## src/rtl/sakebi_pkg.sv

```systemverilog
// Shared types and constants for the sakebi Ethernet TX path.
// Holds the arbiter state encoding and the round-robin selector.
package sakebi_pkg;

  localparam logic [1:0] IDLE = 2'd0;
  localparam logic [1:0] PASS = 2'd1;
  localparam logic [1:0] PAD  = 2'd2;
  localparam logic [1:0] GAP  = 2'd3;

  typedef enum logic [1:0] {
    StIdle = IDLE,
    StPass = PASS,
    StPad  = PAD,
    StGap  = GAP
  } state_e;

  localparam int unsigned ETH_MIN_FRAME  = 60;
  localparam int unsigned ETH_IFG_CYCLES = 96;

  // Two-way round robin: on a tie the requester that was not served last wins.
  function automatic logic rr_pick(input logic last_served, input logic [1:0] req);
    if (&req) return ~last_served;
    return req[1] & ~req[0];
  endfunction

endpackage

```

## src/rtl/sakebi_tx_frame_arbiter.sv

```systemverilog
// Frame-granular round-robin arbiter for two AXI-Stream TX sources.
// Pads runt frames to the Ethernet minimum and inserts an inter-frame gap.
module sakebi_tx_frame_arbiter
  import sakebi_pkg::*;
#(
  parameter int unsigned DATA_WIDTH = 8,
  parameter int unsigned MIN_FRAME  = ETH_MIN_FRAME,
  parameter int unsigned IFG_CYCLES = ETH_IFG_CYCLES
) (
  input  logic                  i_axis_ACLK,
  input  logic                  i_axis_ARESETn,
  input  logic                  i_s0_axis_TVALID,
  output logic                  o_s0_axis_TREADY,
  input  logic [DATA_WIDTH-1:0] i_s0_axis_TDATA,
  input  logic                  i_s0_axis_TLAST,
  input  logic                  i_s1_axis_TVALID,
  output logic                  o_s1_axis_TREADY,
  input  logic [DATA_WIDTH-1:0] i_s1_axis_TDATA,
  input  logic                  i_s1_axis_TLAST,
  output logic                  o_m_axis_TVALID,
  input  logic                  i_m_axis_TREADY,
  output logic [DATA_WIDTH-1:0] o_m_axis_TDATA,
  output logic                  o_m_axis_TLAST,
  output logic [1:0]            o_grant,
  output logic                  o_busy
);

  localparam int unsigned CntW = $clog2(MIN_FRAME + 1);
  localparam int unsigned GapW = $clog2(IFG_CYCLES + 1);
  localparam logic [CntW-1:0] LastIdx = CntW'(MIN_FRAME - 1);
  localparam logic [CntW-1:0] MinCnt  = CntW'(MIN_FRAME);
  localparam logic [GapW-1:0] GapLast = GapW'(IFG_CYCLES - 1);

  state_e          state_q;
  logic            owner_q;   // 0 = s0, 1 = s1
  logic            rr_ptr_q;
  logic [CntW-1:0] byte_cnt_q;
  logic [GapW-1:0] gap_cnt_q;

  logic [1:0]            req;
  logic                  src_valid;
  logic                  src_last;
  logic [DATA_WIDTH-1:0] src_data;
  logic                  m_hs;
  logic                  at_min;

  assign req       = {i_s1_axis_TVALID, i_s0_axis_TVALID};
  assign src_valid = owner_q ? i_s1_axis_TVALID : i_s0_axis_TVALID;
  assign src_last  = owner_q ? i_s1_axis_TLAST  : i_s0_axis_TLAST;
  assign src_data  = owner_q ? i_s1_axis_TDATA  : i_s0_axis_TDATA;
  assign m_hs      = o_m_axis_TVALID & i_m_axis_TREADY;
  // byte_cnt_q counts bytes already sent, so the current beat is byte byte_cnt_q+1.
  assign at_min    = byte_cnt_q >= LastIdx;

  always_comb begin
    o_m_axis_TVALID  = 1'b0;
    o_m_axis_TDATA   = '0;
    o_m_axis_TLAST   = 1'b0;
    o_s0_axis_TREADY = 1'b0;
    o_s1_axis_TREADY = 1'b0;
    o_grant          = 2'b00;
    o_busy           = state_q != StIdle;
    unique case (state_q)
      StPass: begin
        o_m_axis_TVALID  = src_valid;
        o_m_axis_TDATA   = src_data;
        o_m_axis_TLAST   = src_last & at_min;
        o_s0_axis_TREADY = ~owner_q & i_m_axis_TREADY;
        o_s1_axis_TREADY = owner_q & i_m_axis_TREADY;
        o_grant          = owner_q ? 2'b10 : 2'b01;
      end
      StPad: begin
        o_m_axis_TVALID = 1'b1;
        o_m_axis_TLAST  = byte_cnt_q == LastIdx;
        o_grant         = owner_q ? 2'b10 : 2'b01;
      end
      default: ;
    endcase
  end

  always_ff @(posedge i_axis_ACLK or negedge i_axis_ARESETn) begin
    if (!i_axis_ARESETn) begin
      state_q    <= StIdle;
      owner_q    <= 1'b0;
      rr_ptr_q   <= 1'b1;
      byte_cnt_q <= '0;
      gap_cnt_q  <= '0;
    end else begin
      unique case (state_q)
        StIdle: begin
          byte_cnt_q <= '0;
          gap_cnt_q  <= '0;
          if (|req) begin
            owner_q <= rr_pick(rr_ptr_q, req);
            state_q <= StPass;
          end
        end
        StPass: begin
          if (m_hs) begin
            if (byte_cnt_q != MinCnt) byte_cnt_q <= byte_cnt_q + 1'b1;
            if (src_last) state_q <= at_min ? StGap : StPad;
          end
        end
        StPad: begin
          if (m_hs) begin
            byte_cnt_q <= byte_cnt_q + 1'b1;
            if (byte_cnt_q == LastIdx) state_q <= StGap;
          end
        end
        StGap: begin
          if (gap_cnt_q == GapLast) begin
            state_q  <= StIdle;
            rr_ptr_q <= owner_q;
          end else begin
            gap_cnt_q <= gap_cnt_q + 1'b1;
          end
        end
        default: state_q <= StIdle;
      endcase
    end
  end

endmodule

```

## config.mk

```make
export PLATFORM = ihp-sg13g2
export DESIGN_NAME = sakebi_tx_frame_arbiter
export DESIGN_NICKNAME = d
export VERILOG_FILES = /design/src/rtl/sakebi_pkg.sv /design/src/rtl/sakebi_tx_frame_arbiter.sv
export SDC_FILE = /design/constraint.sdc
export NUM_CORES = 1
export LEC_CHECK = 0
export BUFFER_PORTS_ARGS = -buffer_cell sg13g2_buf_2
export CORE_MARGIN = 20
export CORE_UTILIZATION = 25
export CTS_CLUSTER_DIAMETER = 30
export DETAILED_ROUTE_END_ITERATION = 7
export PLACE_DENSITY = 0.44
export SYNTH_ARGS = -nofsm -noshare
export SYNTH_HDL_FRONTEND = slang
export SYNTH_SLANG_ARGS = --single-unit
```

## constraint.sdc

```tcl
create_clock -name i_axis_ACLK -period 1.4 [get_ports i_axis_ACLK]
set_input_delay 0.42 -clock i_axis_ACLK [delete_from_list [all_inputs] [get_ports i_axis_ACLK]]
set_output_delay 0.42 -clock i_axis_ACLK [all_outputs]
set_load 0.02 [all_outputs]
```

Yosys cells after proc, flatten, opt, wreduce, memory -nomap -nowiden
Cells that the tools add are included.

$add $sub $neg: 2. Multiply operators: 0. Div/mod/pow operators: 0. Magnitude comparators: 1. Equality and inequality tests: 14. Shifts and indexed selects: 0. Multiplexer cells: 29. Bitwise operators: 8. Reductions and logical operators: 12.

Operator list (number): two-way mux 6 bit (3); one-hot mux 6 bit (3 select lines) (1); two-way mux 2 bit (8); two-way mux 8 bit (2); inequality test 2 bit (second input constant) (8); one-hot mux 7 bit (2 select lines) (1); two-way mux 1 bit (10); one-hot mux 2 bit (4 select lines) (1); AND reduction 2 bit (4); adder 7 x 1 -> 7 bit (second input constant) (1); == test 7 bit (second input constant) (1); two-way mux 7 bit (1); adder 6 x 1 -> 6 bit (second input constant) (1); == test 6 bit (second input constant) (1); greater-or-equal comparator 6 bit (second input constant) (1); inequality test 6 bit (second input constant) (1); AND reduction 6 bit (1); bitwise AND 1 bit (5); == test 2 bit (second input constant) (2); one-hot mux 1 bit (2 select lines) (2); AND reduction 4 bit (1); nonzero test 2 bit (2); OR reduction 2 bit (2); NOT 1 bit (3); other kinds (3) (3).

Bits in registers: 17. Latch bits: 0. RAM bits: 0. Memory bits (read-only): 0. Input port bits: 23. Output and inout bits: 15. Word-level logic and storage cells: 71. Memories kept: 0.

Logic depth before layout (Yosys ltp)
Gate-level depths: netlist of the first run.

Word-level depth: 5. Gate-level depth with buffers: 6. Gate-level depth less buffers: 5.

Worst setup path before layout of the first run
No wires, ideal clock.

Path type: input -> output. From: input port i_m_axis_TREADY. To: output port o_s0_axis_TREADY. Data arrival time: 0.842 ns. Required time: 0.980 ns. Slack: 0.138 ns. Cell stages on the path: 3. Path buffers: 1. Cells stage by stage: buf_1 -> inv_1 -> nor3_1.

Longest elaborated chain between the ends: 2.

RTL lines: from (decl) (RTL line sakebi_tx_frame_arbiter.sv:21) `input logic i_m_axis_TREADY,`; bitwise AND 1 bit (RTL line sakebi_tx_frame_arbiter.sv:68) `o_s0_axis_TREADY = ~owner_q & i_m_axis_TREADY;`; two-way mux 1 bit (RTL line sakebi_tx_frame_arbiter.sv:63) `unique case (state_q)`; to (decl) (RTL line sakebi_tx_frame_arbiter.sv:13) `output logic o_s0_axis_TREADY,`.

No other way between the ends.

Worst setup path after layout of the first run
From: input port i_s1_axis_TVALID. To: output port o_m_axis_TVALID.

Longest elaborated chain between the ends: 2.

RTL lines: from (decl) (RTL line sakebi_tx_frame_arbiter.sv:16) `input logic i_s1_axis_TVALID,`; two-way mux 1 bit (RTL line sakebi_tx_frame_arbiter.sv:48) `assign src_valid = owner_q ? i_s1_axis_TVALID : i_s0_axis_TVALID;`; one-hot mux 1 bit (2 select lines) (RTL line sakebi_tx_frame_arbiter.sv:63); to (decl) (RTL line sakebi_tx_frame_arbiter.sv:20) `output logic o_m_axis_TVALID,`.

No other way between the ends.

==> out/summary.txt, run 1 <==
Final hold violations = 0
Final worst path period share = 0.933
Max Cap Viol = 0
RSZ-0062 raised after global routing = no
H-tree depth = 2
CP max stage cell = mux2_1
Top-area cell type share of the netlist area = 0.378
CP bufs+invs = 2
Port bufs = 37
Metal4 Use GR = 0
Most frequent cell after synthesis = a21oi_1
Nets = 238
Post-route antenna net violation count = 0
Cell variety after synth = 28
Die Wd = 134 µm
CTS Buffer Depth = 2
I/O pins = 38
DP Wirelength = 4230 µm
Achievable Freq = 766 MHz
Worst-path cell chain = buf_2, mux2_1, a21o_1, buf_2
Cell row count = 24
Worst Setup Path Type = in2out
Metal3 Use GR = 0.0647
Largest net degree at the start of global routing = 9
Vias in the first global route = 1,335
Die Y = 134 µm
Internal power = 1.38 mW
Clock-pin slew on the worst setup and hold paths = 0.04 ns
Slowest cell delay on critical path = 0.15 ns
CTS Buf Count = 5
Metal2 Usage GRT = 0.103
Post-route cell area = 2650 µm²
Syn_nets = 189
Worst Hold Class = reg2reg
PnR worst setup slack = 0.0944 ns
GPL Wtd Cong = 0.475
Initial core utilization = 0.259
Sequential area share after synthesis = 0.378
Well tap count = 0
CP Data Arrival Time = 0.89 ns
CP required = 0.98 ns
DRC Markers = 0
#FFs+latches synth = 17
Mapped Cells = 166
First DRT Iteration DRCs = 42
Crit path top cell by count = buf_2
Startpoint Class = primary input
Crit-path max FO = 4
Most frequent cells after synthesis = 18 x a21oi_1, 17 x dfrbpq_1, 16 x nand2_1, 14 x o21ai_1
Worst-Skew Late Latency = 0.19 ns
Clock power share = 0.118
Max-fanout violation count = 0
Switching Power = 0.827 mW
Post-DP Area = 2540 µm²
Leak pwr = 368 nW
Slew HR = 0.848
CTS tree = built
Final Slew Violations = 0
Comb power frac = 0.450
Vias post-DR = 1,284
GRT Max-Usage Layer = Metal2
Share of layout cells above drive strength 1 = 0.236
Clock tree sinks = 17
Initial antenna violation count = 0
Mean post-synth cell area = 13.3 µm²
Synth area leaders = dfrbpq_1 38%, a21oi_1 7.4%, o21ai_1 5.8%
Layout area overhead = 20.4%
Via/cell ratio = 5.94
Cell family with most CP delay = buffers and inverters
Worst Max-Slew Pin Slew = 0.382 ns
CTS Hold Bufs = 0
WHS = 0.317 ns
Core outline area = 8490 µm²
Setup TNS = 0 ns
Die Footprint = 17,900 µm²
Yosys Warn Count = 1
Synth area leader = dfrbpq_1
Synth Cell Area = 2200 µm²
Clock skew = 0.00478 ns
Setup violators final = 0
First-pass GRT wire length = 8010 µm
GR Overflow Total = 0
GRT Overall Usage = 0.0407
ANT cells = 0
Top FF cell, synth = dfrbpq_1
Tmin final = 1.31 ns
Pwr Density = 834 nW/µm²
Sw frac = 0.374
WL/cell = 24.2 µm
Drt first pass iters = 4
Clock Tree Root = buf_4
Place WS = 0.0893 ns
Max IR drop VDD = 0.00672 V
Status = complete, no violations
Sequential Power Share = 0.432
Crit. End Element = output port
DRT Wirelength = 5220 µm
# fillers = 610
[cell families after synthesis]
logic type / Yosys count / synth area share
buffers and inverters: 23 / 0.0783
AOI/OAI and AO/OA: 41 / 0.183
muxes: 2 / 0.0165
DFF: 17 / 0.378
and+or+nand+nor: 83 / 0.344
[power by group through the flow]
| stage | clock network [mW] | logic (mW) | registers [mW] |
|---|---|---|---|
| floorplan | 0 | 0.720 | 0.901 |
| global placement | 0 | 0.996 | 0.957 |
| detailed placement | 0 | 0.986 | 0.955 |
| CTS | 0.270 | 0.993 | 0.949 |
| global route | 0.286 | 1.10 | 0.969 |
| finish | 0.261 | 0.995 | 0.954 |
[routing by layer]
metal	vias up	wire length, µm
Metal5	-	0
Metal4	0	21
Metal1	695	-
Metal2	583	3010
Metal3	6	2190
[final timing paths]
path / cells past startpoint / to / slack [ns] / startpoint
worst max-delay path: 4 / o_m_axis_TVALID / 0.09 / i_s1_axis_TVALID
worst min-delay path: 2 / rr_ptr_q$_DFFE_PN1P_ / 0.32 / rr_ptr_q$_DFFE_PN1P_
worst max register to register: 4 / byte_cnt_q[0]$_DFFE_PN0P_ / 0.24 / byte_cnt_q[5]$_DFFE_PN0P_
worst min register to register: 2 / rr_ptr_q$_DFFE_PN1P_ / 0.32 / rr_ptr_q$_DFFE_PN1P_
max in group asynchronous: 2 / gap_cnt_q[5]$_DFFE_PN0P_ / 0.71 / i_axis_ARESETn
min in group asynchronous: 1 / gap_cnt_q[4]$_DFFE_PN0P_ / 0.44 / i_axis_ARESETn
[state kept, by name, indices dropped and copies added, names as in the netlist]
signal,cells
byte_cnt_q,6
gap_cnt_q,7
owner_q,1
rr_ptr_q,1
state_q,2
[stage by stage]
step                std cells  total power, mW   util
floorplan                 166             1.62      -
global placement          207             1.95  0.300
detailed placement        207             1.94  0.300
CTS                       216             2.21  0.311
global route              216             2.35  0.312
finish                    216             2.21  0.312
[timing repair]
action / 4_1_cts / 5_1_grt
setup endpoints to repair: 1 / 12
cloned: 0 / 0
setup buffers: 1 / 0
resized for setup: 0 / 5
pin swaps: 1 / 0
[cell usage in the layout, fill, tap and decap left out, drive strengths merged]
| cell type | netlist | final |
|---|---|---|
| nand3 | 9 | 9 |
| nor2b | 7 | 7 |
| nor3 | 4 | 4 |
| or3 | 1 | 1 |
| or2 | 2 | 2 |
| and2 | 4 | 4 |
| inv | 11 | 14 |
| or4 | 1 | 1 |
| a21oi | 18 | 18 |
| a221oi | 3 | 3 |
| a21o | 2 | 2 |
| nor4 | 6 | 6 |
| and4 | 1 | 1 |
| dfrbpq | 17 | 17 |
| nand4 | 8 | 8 |
| nor2 | 12 | 12 |
| buf | 12 | 59 |
| nand2 | 16 | 16 |
| and3 | 1 | 1 |
| nand2b | 10 | 10 |
| a22oi | 4 | 4 |
| mux2 | 2 | 2 |
| nand3b | 1 | 1 |
| o21ai | 14 | 14 |
[cell type report]
class | instances | area (µm²) | area share
multi-input cells | 126 | 1200 | 0.452
flip-flops and latches | 17 | 838 | 0.316
repair buffers | 54 | 464 | 0.175
clock buffers | 5 | 72.6 | 0.0274
inverters | 11 | 59.9 | 0.0226
clock inverters | 3 | 16.3 | 0.00616
[worst reg2reg max path: stages (launching register included)]
cell and delay, ns:
dfrbpq_1 0.22, nand3_1 0.24, nor4_1 0.33, nor2_2 0.14
o21ai_1 0.10
Power figures use the tool's default switching activity.
==> run 2, diff against run 1 <==
--- a/config.mk
+++ b/config.mk
@@ -11,6 +11,8 @@
 export CTS_CLUSTER_DIAMETER = 30
 export DETAILED_ROUTE_END_ITERATION = 7
 export PLACE_DENSITY = 0.44
+export REMOVE_ABC_BUFFERS = 1
+export SETUP_SLACK_MARGIN = 0.5
 export SYNTH_ARGS = -nofsm -noshare
 export SYNTH_HDL_FRONTEND = slang
 export SYNTH_SLANG_ARGS = --single-unit
==> out/summary.txt, run 2 (synthesis gave the netlist of run 1 again) <==
Clock-pin slew on the worst setup and hold paths = 0.04 ns
Status = complete, no violations
Crit path top cell by count = buf_2
Vias in the first global route = 1,449
Worst-path cell chain = buf_2, mux2_1, a22oi_1, nor2_1, buf_2
Leak pwr = 337 nW
Initial core utilization = 0.259
Core outline area = 8490 µm²
RSZ-0062 raised after global routing = yes
Worst R2R Path Depth = 10
Post-route antenna net violation count = 0
DP Wirelength = 4300 µm
GRT Overall Usage = 0.0462
CP max stage cell = a22oi_1
Drt first pass iters = 4
Die Footprint = 17,900 µm²
# fillers = 548
Register Area = 853 µm²
Port bufs = 37
Final hold violations = 0
Final worst path period share = 0.945
Clock tree sinks = 17
WL/cell = 23.8 µm
Top reg by flops = gap_cnt_q
Max reg flops = 7
Setup violators final = 0
Max Cap Viol = 0
Worst Hold Class = reg2reg
CTS Buffer Depth = 2
Crit path depth = 5
Commonest non-fill, non-tap cells in the layout = 40 x buf_2, 36 x buf_1, 18 x buf_8
Routed wl Metal3 = 2810 µm
Max IR drop VDD = 0.00677 V
Final Core Density = 0.409
Commonest non-fill, non-tap cell in the layout = buf_2
Area taken by multi-input logic gates = 1340 µm²
First-pass GRT wire length = 9110 µm
Well tap count = 0
CP Data Arrival Time = 0.90 ns
Internal power = 1.95 mW
Worst Max-Slew Pin Slew = 0.304 ns
CTS Hold Bufs = 0
Switching Power = 1.02 mW
Pwr Density = 855 nW/µm²
Startpoint Class = primary input
Wl on Metal2 = 3200 µm
Slew HR = 0.879
H-tree depth = 2
Die Wd = 134 µm
Max-fanout violation count = 0
Sw frac = 0.344
First DRT Iteration DRCs = 110
Nets = 281
Worst hold path stage count = 2
CP bufs+invs = 2
Worst-Skew Late Latency = 0.19 ns
Clock skew = 0.00571 ns
Setup TNS = 0 ns
DRC Markers = 0
Clock power share = 0.088
DRT Wirelength = 6170 µm
Layout area overhead = 58.0%
GPL Wtd Cong = 0.582
Regs by FF count = gap_cnt_q x7, byte_cnt_q x6, state_q x2
Sequential Power Share = 0.321
Slowest cell delay on critical path = 0.14 ns
Crit. End Element = output port
Crit-path max FO = 2
Cell row count = 24
Die Y = 134 µm
GR Overflow Total = 0
Metal4 WL post-DR = 162 µm
CTS tree = built
Final Slew Violations = 0
Vias post-DR = 1,487
Clock Tree Root = buf_4
Tmin final = 1.32 ns
Worst Setup Path Type = in2out
Initial antenna violation count = 0
Comb power frac = 0.590
Cell family with most CP delay = buffers and inverters
I/O pins = 38
Share of layout cells above drive strength 1 = 0.405
CTS Buf Count = 5
ANT cells = 0
CP required = 0.98 ns
Achievable Freq = 756 MHz
Largest net degree at the start of global routing = 9
Via/cell ratio = 5.74
[run 2: changes by cell type in the layout (fill, tap and decap cells not counted), sizes merged]
cell	previous run	this run
buf	59	102
[run 2: what timing repair did]
item,CTS,global route
setup endpoints to repair,32,32
pin swaps,17,24
gates resized for setup,47,33
setup buffers,25,18
[run 2: layout make-up]
cell class                 instances  share of cell area
inverter                          11              0.0214
timing repair buffer              97               0.323
clock inverter                     3             0.00470
sequential                        17               0.245
multi-input combinational        126               0.385
clock buffer                       5              0.0209
[run 2: worst min-delay path, cell delays in order, from the launching register on]
cell	delay [ns]
dfrbpq_1	0.18
nor2_1	0.06
a21oi_1	0.03
[run 2: metal layers]
layer	part of all wire	global-route usage	vias up
Metal4	0.026	0	0
Metal2	0.52	0.113	671
Metal1	-	-	780
Metal5	0	0	-
Metal3	0.46	0.0765	36
[run 2: worst paths after layout]
kind | startpoint | endpoint | slack (ns)
setup / recovery | i_s1_axis_TLAST | o_m_axis_TLAST | 0.08
hold / removal | rr_ptr_q$_DFFE_PN1P_ | rr_ptr_q$_DFFE_PN1P_ | 0.30
setup reg to reg | state_q[1]$_DFFE_PN0P_ | byte_cnt_q[0]$_DFFE_PN0P_ | 0.23
hold reg to reg | rr_ptr_q$_DFFE_PN1P_ | rr_ptr_q$_DFFE_PN1P_ | 0.30
max in group asynchronous | i_axis_ARESETn | gap_cnt_q[4]$_DFFE_PN0P_ | 0.66
min in group asynchronous | i_axis_ARESETn | byte_cnt_q[3]$_DFFE_PN0P_ | 0.48
[run 2: power by group through the flow]
stage | registers, mW | logic (mW) | clock network [mW]
floorplan | 0.975 | 0.555 | 0
global placement | 0.958 | 1.01 | 0
detailed placement | 0.951 | 1.01 | 0
CTS | 0.948 | 1.38 | 0.271
global route | 0.969 | 1.87 | 0.287
finish | 0.955 | 1.75 | 0.263
[run 2: metrics by stage]
stage | power [mW] | setup WS [ns] | std cells | instance area, µm² | hold slack (ns)
final | 2.97 | 0.0769 | 259 | 3480 | 0.300
after global routing | 3.13 | 0.0321 | 259 | 3480 | 0.322
after CTS | 2.60 | 0.106 | 241 | 3110 | 0.312
after detailed placement | 1.96 | 0.0790 | 208 | 2550 | 0.299
after global placement | 1.97 | 0.0897 | 208 | 2550 | 0.298
after floorplan | 1.53 | 0.180 | 154 | 2090 | 0.282
==> run 3, diff against run 2 <==
--- a/config.mk
+++ b/config.mk
@@ -5,6 +5,7 @@
 export SDC_FILE = /design/constraint.sdc
 export NUM_CORES = 1
 export LEC_CHECK = 0
+export ABC_AREA = 1
 export BUFFER_PORTS_ARGS = -buffer_cell sg13g2_buf_2
 export CORE_MARGIN = 20
 export CORE_UTILIZATION = 25
==> out/summary.txt, run 3 <==
Max-fanout violation count = 0
Synth area leader = dfrbpq_1
Worst-path cell chain = inv_2, nor2_2, buf_8, o21ai_1, a21oi_1, buf_2
ANT cells = 0
Core outline area = 8100 µm²
Vias in the first global route = 1,428
Max Cap Viol = 0
Commonest non-fill, non-tap cells in the layout = 47 x buf_2, 40 x buf_1, 24 x inv_1
Commonest non-fill, non-tap cell in the layout = buf_2
Tmin final = 1.29 ns
Layout Cells excl Fill = 280
Pwr Density = 288 nW/µm²
CP bufs+invs = 3
Worst Max-Slew Pin Slew = 0.178 ns
Leak pwr = 314 nW
First-pass GRT wire length = 8920 µm
Die Y = 133 µm
Final Slew Violations = 0
Achievable Freq = 773 MHz
Largest net degree at the start of global routing = 9
Placed cell count = 225
WL/cell = 21.6 µm
Post-route cell area = 3260 µm²
DP Wirelength = 4230 µm
Die Wd = 133 µm
Max reg flops = 7
Slew HR = 0.929
Post-DP Area = 2550 µm²
Clock skew = 0.00212 ns
RSZ-0062 raised after global routing = yes
Slowest cell delay on critical path = 0.22 ns
Final Core Density = 0.403
Max IR drop VDD = 0.00217 V
Synth area leaders = dfrbpq_1 38%, nand2_1 12%, a21oi_1 10%
GPL Wtd Cong = 0.487
H-tree depth = 2
Setup violators final = 0
Clock tree sinks = 17
Worst-Skew Late Latency = 0.19 ns
Port bufs = 37
Cell row count = 23
Cell family with most CP delay = buffers and inverters
Status = complete, no violations
CTS Buf Count = 5
Startpoint Class = flop
Most frequent cell after synthesis = nand2_1
Crit-path max FO = 8
Crit. End Element = output port
Most frequent cells after synthesis = 37 x nand2_1, 24 x a21oi_1, 24 x inv_1, 20 x nor2_1, 17 x dfrbpq_1
Mean post-synth cell area = 12.0 µm²
GR Overflow Total = 0
Nets = 302
Setup TNS = 0 ns
Vias post-DR = 1,499
CTS Buffer Depth = 2
Mapped Cells = 181
DRC Markers = 0
Switching Power = 0.142 mW
Sequential Power Share = 0.681
DRT Wirelength = 6050 µm
Clock power share = 0.280
Worst Hold Class = reg2reg
Initial antenna violation count = 0
Layout area overhead = 49.9%
Final worst path period share = 0.924
Share of layout cells above drive strength 1 = 0.411
Regs by FF count = gap_cnt_q x7, byte_cnt_q x6, state_q x2
#FFs+latches synth = 17
Sequential area share after synthesis = 0.383
Top reg by flops = gap_cnt_q
Post-route antenna net violation count = 0
Die Footprint = 17,800 µm²
Initial core utilization = 0.269
Yosys Warn Count = 1
Via/cell ratio = 5.35
Clock-pin slew on the worst setup and hold paths = 0.04 ns
Worst Setup Path Type = reg2out
CP required = 0.98 ns
Internal power = 0.796 mW
Clock Tree Root = buf_4
Sw frac = 0.151
Well tap count = 0
Synth Cell Area = 2180 µm²
Comb power frac = 0.038
Cell variety after synth = 20
Final hold violations = 0
Top-area cell type share of the netlist area = 0.383
Top FF cell, synth = dfrbpq_1
I/O pins = 38
First DRT Iteration DRCs = 84
Drt first pass iters = 4
GRT Overall Usage = 0.0466
CP max stage cell = dfrbpq_2
CP Data Arrival Time = 0.87 ns
WHS = 0.303 ns
CTS tree = built
-- run 3: path summary, 6_finish.rpt --
| kind | startpoint | end | slack [ns] | cells after the start |
|---|---|---|---|---|
| setup / recovery | state_q[0]$_DFFE_PN0P_ | o_m_axis_TDATA[7] | 0.11 | 6 |
| hold / removal | rr_ptr_q$_DFFE_PN1P_ | rr_ptr_q$_DFFE_PN1P_ | 0.30 | 2 |
| setup reg to reg | state_q[0]$_DFFE_PN0P_ | owner_q$_DFFE_PN0P_ | 0.16 | 13 |
| hold reg to reg | rr_ptr_q$_DFFE_PN1P_ | rr_ptr_q$_DFFE_PN1P_ | 0.30 | 2 |
| max in group asynchronous | i_axis_ARESETn | gap_cnt_q[0]$_DFFE_PN0P_ | 0.70 | 2 |
| min in group asynchronous | i_axis_ARESETn | byte_cnt_q[4]$_DFFE_PN0P_ | 0.45 | 1 |
-- run 3: routing by layer --
layer   routed length, µm  global-route usage  vias to the layer above
Metal5                  0                   0                        -
Metal4                217             0.00107                        0
Metal3               2570              0.0749                       43
Metal2               3270               0.116                      659
Metal1                  -                   -                      797
-- run 3: kinds of logic after synthesis --
| kind of cell | after synthesis | share of synthesized area |
|---|---|---|
| simple gates | 91 | 0.343 |
| xor+xnor | 1 | 0.00667 |
| flops | 17 | 0.383 |
| buf+inv | 31 | 0.0942 |
| compound gates | 41 | 0.173 |
-- run 3: stage by stage --
stage               setup WS (ns)  power [mW]
floorplan                   0.220       0.648
global placement           0.0804       0.678
detailed placement         0.0801       0.679
CTS                         0.121       0.943
global route               0.0275       0.970
finish                      0.107       0.938
-- run 3: area by class of cell --
type | instances | area, µm²
fill | 553 | 4840
multi-input combinational | 133 | 1270
timing repair buffer | 93 | 858
sequential | 17 | 853
inverter | 29 | 187
clock buffer | 5 | 72.6
clock inverter | 3 | 16.3
-- run 3: timing repair --
item / 4_1_cts / 5_1_grt
hold buffers: 0 / 0
endpoints found under the setup margin: 32 / 32
setup buffers: 37 / 10
gates resized for setup: 49 / 19
pin swaps: 13 / 14
-- run 3: power by group through the flow --
stage	Clock, mW	Combinational, mW	Sequential [mW]
floorplan	0	0.00467	0.644
CTS	0.268	0.0361	0.639
global route	0.292	0.0396	0.638
global placement	0	0.0349	0.643
detailed placement	0	0.0352	0.643
finish	0.263	0.0360	0.639
-- run 3: worst register-to-register path, stage delays in order, from the launching register on --
cell and delay, ns:
dfrbpq_2 0.21, buf_2 0.09, buf_2 0.08, nor2_2 0.07
buf_1 0.09, buf_1 0.07, buf_1 0.07, buf_1 0.07
buf_1 0.06, buf_1 0.06, buf_1 0.07, buf_1 0.06
nand3_1 0.07, nand2_1 0.05
